==> config.mk <==
export PLATFORM = asap7
export DESIGN_NAME = serial_receiver
export DESIGN_NICKNAME = d
export VERILOG_FILES = /design/src/rtl/serial_receiver.sv
export SDC_FILE = /design/constraint.sdc
export NUM_CORES = 1
export LEC_CHECK = 0
export ABC_AREA = 1
export BUFFER_PORTS_ARGS = -buffer_cell BUFx2_ASAP7_75t_R
export CAP_MARGIN = 40
export CELL_PAD_IN_SITES_DETAIL_PLACEMENT = 1
export CELL_PAD_IN_SITES_GLOBAL_PLACEMENT = 2
export CORE_MARGIN = 1
export CORE_UTILIZATION = 30
export CORNER = TC
export CTS_BUF_LIST = BUFx4_ASAP7_75t_R BUFx8_ASAP7_75t_R
export CTS_CLUSTER_SIZE = 8
export DETAILED_ROUTE_END_ITERATION = 8
export GPL_TIMING_DRIVEN = 0
export PLACE_DENSITY = 0.78
export SETUP_SLACK_MARGIN = 20.0
export SLEW_MARGIN = 20
export SYNTH_ARGS = -nofsm -noshare
export SYNTH_HDL_FRONTEND = slang
export SYNTH_SLANG_ARGS = --single-unit
==> constraint.sdc <==
# times in ps, capacitances in fF
create_clock -name clock -period 360 [get_ports clock]
set_clock_uncertainty 20 [all_clocks]
set_input_delay 36 -clock clock [delete_from_list [all_inputs] [get_ports clock]]
set_output_delay 36 -clock clock [all_outputs]
set_load 10 [all_outputs]
==> src/rtl/serial_receiver.sv <==
// Framed serial-to-parallel receiver: start bit, WIDTH data bits LSB first,
// even-parity bit and stop bit, delivering good words on a valid/ready port.
module serial_receiver #(
    parameter int WIDTH = 8
) (
    input  logic             clock,
    input  logic             reset,
    input  logic             serial_in,
    input  logic             data_ready,
    output logic [WIDTH-1:0] data_out,
    output logic             data_valid,
    output logic             parity_error,
    output logic             framing_error,
    output logic             overrun
);

    localparam int CW = $clog2(WIDTH) + 1;

    typedef enum logic [1:0] {
        IDLE   = 2'd0,
        DATA   = 2'd1,
        PARITY = 2'd2,
        STOP   = 2'd3
    } state_t;

    state_t           state, state_next;
    logic [CW-1:0]    count, count_next;
    logic [WIDTH-1:0] shift, shift_next;
    logic             parity_bit, parity_bit_next;

    logic stop_edge;
    logic frame_framing_bad;
    logic frame_parity_bad;
    logic frame_good;
    logic load_word;
    logic drop_word;
    logic accept;

    // Output handshake: a word moves to the consumer on every edge where
    // data_valid && data_ready; data_valid drops afterwards unless that same
    // edge loads a fresh word, in which case it stays high with the new data.
    assign accept = data_valid && data_ready;

    // Frame evaluation on the STOP edge: a high stop bit beats bad parity.
    assign stop_edge         = (state == STOP);
    assign frame_framing_bad = stop_edge && serial_in;
    assign frame_parity_bad  = stop_edge && !serial_in && (parity_bit != ^shift);
    assign frame_good        = stop_edge && !serial_in && (parity_bit == ^shift);
    assign load_word         = frame_good && (!data_valid || data_ready);
    assign drop_word         = frame_good && data_valid && !data_ready;

    always_ff @(posedge clock) begin
        if (reset) begin
            state      <= IDLE;
            count      <= '0;
            shift      <= '0;
            parity_bit <= 1'b0;
        end else begin
            state      <= state_next;
            count      <= count_next;
            shift      <= shift_next;
            parity_bit <= parity_bit_next;
        end
    end

    always_comb begin
        state_next      = state;
        count_next      = count;
        shift_next      = shift;
        parity_bit_next = parity_bit;
        case (state)
            IDLE: begin
                if (serial_in) begin
                    state_next = DATA;
                    count_next = '0;
                end
            end
            DATA: begin
                // LSB arrives first, so shifting in from the top leaves d[0] at bit 0.
                shift_next = {serial_in, shift[WIDTH-1:1]};
                if (count == CW'(WIDTH - 1)) begin
                    state_next = PARITY;
                    count_next = '0;
                end else begin
                    count_next = count + 1'b1;
                end
            end
            PARITY: begin
                parity_bit_next = serial_in;
                state_next      = STOP;
            end
            STOP: begin
                state_next = IDLE;
            end
            default: begin
                state_next = IDLE;
                count_next = '0;
            end
        endcase
    end

    always_ff @(posedge clock) begin
        if (reset) begin
            data_out      <= '0;
            data_valid    <= 1'b0;
            parity_error  <= 1'b0;
            framing_error <= 1'b0;
            overrun       <= 1'b0;
        end else begin
            parity_error  <= frame_parity_bad;
            framing_error <= frame_framing_bad;
            overrun       <= drop_word;
            if (load_word) begin
                data_out   <= shift;
                data_valid <= 1'b1;
            end else if (accept) begin
                data_valid <= 1'b0;
            end
        end
    end

endmodule

==> impl_summary.md, run 1 <==
Status
The flow ran to the end, and the final reports show no timing, DRC or antenna violations.

Job
Across the run, the number of max-cap violations was 0.

Worst setup path
The largest fanout of any net on the critical path is 10. The maximum cell stage delay along the critical path is slightly above 70 ps. The worst setup path is captured at a register. The number of buffer and inverter instances along the worst setup path is 1.

Measured in cells, the most critical reg-to-reg path has a length of 8. The slowest stage of the critical path is the DFFHQNx1 cell. The critical path start-end classification is register to register. The arrival time at the worst endpoint is 341 ps. The worst endpoint required time is slightly below 400 ps. The count of cell instances traversed by the critical path is 8. Walking the worst path, the cells encountered are XOR2x1, XOR2x2, NOR2x1, OAI21x1, AOI21x1, BUFx6f, AND2x4, NOR2x2.

The worst setup path is launched from a register. The largest delay contributor family on the critical path is XOR/XNOR gates.

Drt
The detailed-router iteration count before antenna repair is 3. The number of antenna-violating nets in the routed design is 0. For this run, design rule violations remaining after detail routing come to 0. After detailed routing, the total wire length is around 300 um. In this run, the number of DRC markers left after iteration 0 of detailed routing was 21. The number of vias per cell after detailed routing is 5.10.

The average wire per cell in the routed design is around 1.3 um. For this block, the via count after detailed routing is approximately 1200.

Worst hold path
The classification of the worst-slack hold path is input port to register. The number of stages on the worst hold path is 4.

Timing
The part of the cycle the worst path needs is 0.873. Across all setup checks in the final design, the least slack found is 45.6 ps. After layout, the minimum clock period comes to 314 ps. Timing would allow up to 3.18 GHz. On the final layout, the worst hold slack is 2.95 ps. Setup violations remaining at the end of the flow were counted as 0. Setup repair after global routing left no endpoint under its margin. The number of slew-limit violations in the final report is 0. For the pin with the worst max-slew slack, the measured transition is 67.0 ps. The worst pin sits at a relative slew slack of 0.791.

The hold violation count in the final report is 0. Adding up every negative setup slack in the final design gives 0 ps.

CTS
TritonCTS built the clock tree. The maximum count of clock buffers along a single path is 2. The number of hold buffers added after cts is 6.

The root buffer cell chosen for the clock tree is BUFx4. The count of instances resized after the clock tree is built is 0. The post-CTS setup-driven buffer insertion count is 0. Clock-pin slew was measured on the worst setup and hold paths at 29 ps.

The number of levels in the clock H-tree is 1. The TritonCTS buffer count is 3. The clock network latency to the later pin of the worst-skew pair is approximately 55 ps. The clock net in this run drives a total of 27 sinks.

Yosys
In this run, synthesis produced a sequential element count of 27. The number of cells produced by synthesis is 146. The synthesized area per cell is 0.131 sq um. The number of different library cells used by synthesis comes to 22. The portion of the post-synthesis area used by sequential elements is 0.412. The number of nets in the synthesized netlist is 150. The warning count from the yosys run is 1.

Summing every instance area after synthesis gives 19.1 sq um.

Cells and area
The leading cell type in the layout, fill and taps excluded is INVx1. The net total in the final layout is 176. The area overhead of the layout relative to synthesis is 18.8%. The share of layout cells above drive strength 1 is 0.439. The final cell count without fillers is ~230.

The count of inserted antenna diode cells is 0. In the layout the commonest cells are 29 x INVx1, 27 x DFFHQNx1, 24 x BUFx2.

Floorplanning
The die is 9.98 um tall. The floorplan step defined a core boundary enclosing 62.2 sq um. The die outline area is about 100 sq um. The total number of placement rows is 29.

For this configuration, the core starts out at a cell density of 0.307. The horizontal extent of the die is 9.98 um. The number of top-level pins is 16.

Power and ir drop
VDD sags by at most 1.72 mV. Dividing total power by cell area gives a power density of approximately 8900 nW/um^2. After layout, the design draws a total of approximately 0.2 mW. The static power due to leakage is around 20 nW.

Placement
The placed cell count is 219. Before CTS, the worst setup slack after placement is 41.3 ps. The detailed placer's ending HPWL is about 240 um. The placer's final routability congestion estimate is 0.494. During placement, the flow inserted port buffers numbering 15.

Global routing
The pin count of the biggest net entering global routing is 16. For this run the aggregate overflow at the end of global routing stands at 0. The first-pass GRT wire length is 517 um. The total global-route track usage is 0.0406. The via count of the first global-routing pass is 1215.
[per-layer routing]
layer  track usage  vias up  wire length (um)
M1               -      498                 -
M2          0.0816      635               124
M3          0.0865       25               153
M4         0.00863       10                12
M5          0.0197        0                10
M6               0        0                 0
M7               0        -                 0
[where the power goes]
part / switching, mW / leakage (nW) / internal (mW)
combinational: 0.0309 / 14.1 / 0.0265
sequential: 0.00540 / 5.98 / 0.0959
clock: 0.0273 / 0.409 / 0.0160
[registers in the layout, indices dropped and copies added, names as in the netlist]
name and flops:
data_out 8, shift 8, count 4, state 2
data_valid 1, framing_error 1, overrun 1, parity_bit 1
parity_error 1
[layout make-up]
class	count	area, sq um
sequential	27	7.87
clock buffer	3	0.306
clock inverter	1	0.0583
multi-input combinational	86	9.59
fill	381	39.5
timing repair buffer	21	1.53
inverter	29	1.27
buffer	4	0.365
tap	58	1.69
[synthesized netlist by cell type]
cell type / count / share of area
AND2x2: 11 / 0.050
AND2x4: 1 / 0.0076
AND3x1: 5 / 0.023
AND3x2: 1 / 0.0053
AO21x1: 3 / 0.014
AOI21x1: 3 / 0.018
BUFx2: 3 / 0.011
BUFx6f: 1 / 0.0076
DFFHQNx1: 27 / 0.41
INVx1: 29 / 0.066
NAND2x1: 6 / 0.027
NAND2x2: 1 / 0.0076
NAND3x1: 1 / 0.0084
NOR2x1: 6 / 0.027
NOR2x2: 8 / 0.061
OA211x2: 4 / 0.024
OA21x2: 16 / 0.085
OAI21x1: 11 / 0.067
OR3x1: 1 / 0.0046
XNOR2x2: 2 / 0.017
XOR2x1: 4 / 0.037
XOR2x2: 2 / 0.017
[path summary, 6_finish.rpt]
kind | start | end | slack, ps
worst min-delay path | reset | count[3] | 3
worst max register to register | shift[1] | data_out[7] | 46
worst max-delay path | shift[1] | data_out[7] | 46
worst min register to register | shift[1] | shift[0] | 43
[metrics by stage]
step	util	area (sq um)
final	0.365	22.7
after CTS	0.365	22.7
after detailed placement	0.352	21.9
after global placement	0.352	21.9
after global routing	0.365	22.7
after floorplan	-	19.1
[worst min-delay path, stage by stage]
cell	delay (ps)
BUFx2	13
BUFx2	18
AOI21x1	9
AND2x2	18
[cell families after synthesis]
group                  count (synthesis)  synth area share
AO/OA/AOI/OAI                         37             0.209
XOR/XNOR                               8            0.0702
buffers and inverters                 33            0.0855
flip-flops                            27             0.412
AND/OR/NAND/NOR                       41             0.223
No activity file was read; power rests on OpenSTA's default activity.
==> run 2, diff against run 1 <==
Settings changed: REMOVE_ABC_BUFFERS set to 1.
==> run 2 against run 1 <==
  * First-iteration DRC count shrank 19%
  * Fmax grew 3.9%
  * Cell area fell by 0.77%
  * Critical endpoint is now data_out[3]
  * Largest cell class unchanged
==> impl_summary.md, run 2 (same netlist as run 1, synthesis figures left out) <==
Timing
Dividing the final minimum period by the clock period gives 0.841. The number of endpoints failing setup at the final stage is 0. The remaining max-slew budget at the tightest pin is 0.370. At the pin with the least slew margin, the transition time is between 200 and 250 ps. The post-route setup TNS is 0 ps.

The time the worst path needs with I/O delays and setup is 303 ps. Timing would allow up to 3.30 GHz. The hold violation count in the final report is 0.

Setup repair after global routing left no endpoint under its margin. The number of slew-limit violations in the final report came to 0.

Cells and area
After the last flow step, the layout net total stands at 172. Compared with the post-synthesis result, the final layout area differs by 17.9%. The count of inserted antenna diode cells is 0. In the layout the commonest cells are 29 x INVx1, 27 x DFFHQNx1, 19 x BUFx2. The final standard cell utilization of the core is 0.362.

The final cell count without fillers is 225. In the final layout, the share of cells above drive strength 1 is 0.425. The leading cell type in the layout, fill and taps excluded is INVx1.

The largest registers in the layout are data_out: 8 flops, shift: 8 flops, count: 4 flops.

CTS
No sink is reached through more buffers than the 2 on the longest clock path. The number of gates resized after CTS was 0. The buffer cell driving the clock tree root is BUFx4. The TritonCTS buffer count is 3. Clock latency on the worst-skew pair, taken at its later pin, is 54 ps. The post-CTS clock slew at the launch and capture registers of the worst setup and hold paths is 27 ps. In this run the number of H-tree levels came out at 1. Counting every sink on the clock net gives 27.

TritonCTS built the clock tree.

Drt
The total number of vias is about 1100. In the detailed route, the total length drawn on M3 is 144 um. The first routing iteration left 17 violations.

The post-route DRC violation count is 0. Dividing the detail-routed wire length by the instance count gives 1.25 um. The uppermost signal routing layer after detailed routing is M5.

The M2 wire length is 116 um. In the detailed route, the total length drawn on M4 is around 12 um. The detailed-router iteration count before antenna repair is 2.

The detail route stage leaves a number of antenna-violating nets equal to 0. The number of vias per cell after detailed routing is 5.07. The routed design has ~280 um of wire.

Floorplanning
The number of top-level pins is 16. The total area inside the core boundary comes to 62.2 sq um. The initialized floorplan defines 29 standard-cell rows. The starting density of the core is 0.307. The die outline area is 99.6 sq um. From left edge to right edge, the die measures 9.98 um. From bottom edge to top edge, the die measures about 10 um.

Global routing
The total global-route track usage is 0.0371. The via count of the first global-routing pass is ~1200. The first global-routing pass estimated roughly 480 um of wire. For this run the aggregate overflow at the end of global routing stands at 0. The pin count of the biggest net entering global routing is 24.

Power and ir drop
The maximum VDD drop is 1.80 mV. The overall power consumption is 0.204 mW. The power per unit of standard cell area is 9050 nW/um^2. Of the total power, the share spent switching nets is 0.303.

In this run the power spent charging and discharging nets is between 0.06 and 0.07 mW. The part of the power in combinational logic is 0.278. The static power due to leakage is slightly above 20 nW.

The clock network fraction of total power is 0.225. The design internal power is between 0.1 and 0.15 mW. The share of power burned in registers is 0.498.

Worst hold path
The startpoint of the worst hold path is reset. The path class of the tightest hold or removal check is input port to register.

Worst setup path
The worst setup path is launched from a register. The critical path launch point is shift[1]. The worst register-to-register path begins at shift[1]. The largest delay contributor family on the critical path is XOR/XNOR gates. The maximum cell stage delay along the critical path is 71 ps.

The critical path start-end classification is register to register. The critical path goes through XOR2x1, XOR2x2, NAND2x1, NAND3x1, AOI21x1, BUFx6f, AND2x2, NOR2x2. Among all stages on the critical path, the largest delay is contributed by DFFHQNx1. The nature of the critical path endpoint is a register.

In this run the worst path has a maximum fanout of 9. The arrival time at the worst endpoint is 325 ps. The number of buffer and inverter instances along the worst setup path is 1. The worst endpoint required time is between 300 and 400 ps.

Placement
The placed cell count is ~220. The detailed placer's ending HPWL is 220 um. The number of buffers added on ports is 15. Routability-driven placement finished with a final weighted congestion of ~0.49.

Status
The flow ran to the end, and the final reports show no timing, DRC or antenna violations.

Job
The max-capacitance violation count is 0.
[run 2: worst min-delay path, cell delays in order]
cell and delay, ps:
BUFx2 13, BUFx2 19, AO21x1 16, AOI21x1 8
[run 2: power groups by stage]
stage                     clock network, mW  registers [mW]  logic (mW)
after floorplan                           0           0.105      0.0507
after global placement                    0           0.105      0.0550
after detailed placement                  0           0.105      0.0561
after CTS                            0.0468           0.101      0.0570
after global routing                 0.0491           0.102      0.0596
final                                0.0457           0.101      0.0566
[run 2: final cells by class]
cell class	instances	area, sq um
fillers	376	39.6
inverters	29	1.27
well taps	58	1.69
flip-flops and latches	27	7.87
repair buffers	21	1.68
clock buffers	4	0.408
multi-input cells	86	9.59
[run 2: path summary, 6_finish.rpt]
path                      end  slack [ps]  cells after the start
setup reg to reg  data_out[3]          57                      8
hold / removal       shift[0]         0.7                      4
setup / recovery  data_out[3]          57                      8
hold reg to reg      shift[0]          45                      1
[run 2: routing by layer]
layer | vias to the layer above | track usage
M4 | 8 | 0.00986
M2 | 620 | 0.0724
M3 | 24 | 0.0805
M1 | 488 | -
M7 | - | 0
M6 | 0 | 0
M5 | 0 | 0.0167
[run 2: timing repair]
item	in CTS	in global routing
hold buffers	4	0
setup buffers	0	1
endpoints found under the hold margin	6	0
endpoints found under the setup margin	0	2
[run 2: metrics by stage]
step	area, sq um	worst slack (ps)	hold WS, ps
floorplan	18.7	45.6	18.6
global placement	21.5	25.2	41.8
detailed placement	21.7	27.2	42.3
CTS	22.4	29.1	1.88
global route	22.5	48.9	2.39
finish	22.5	57.3	0.712
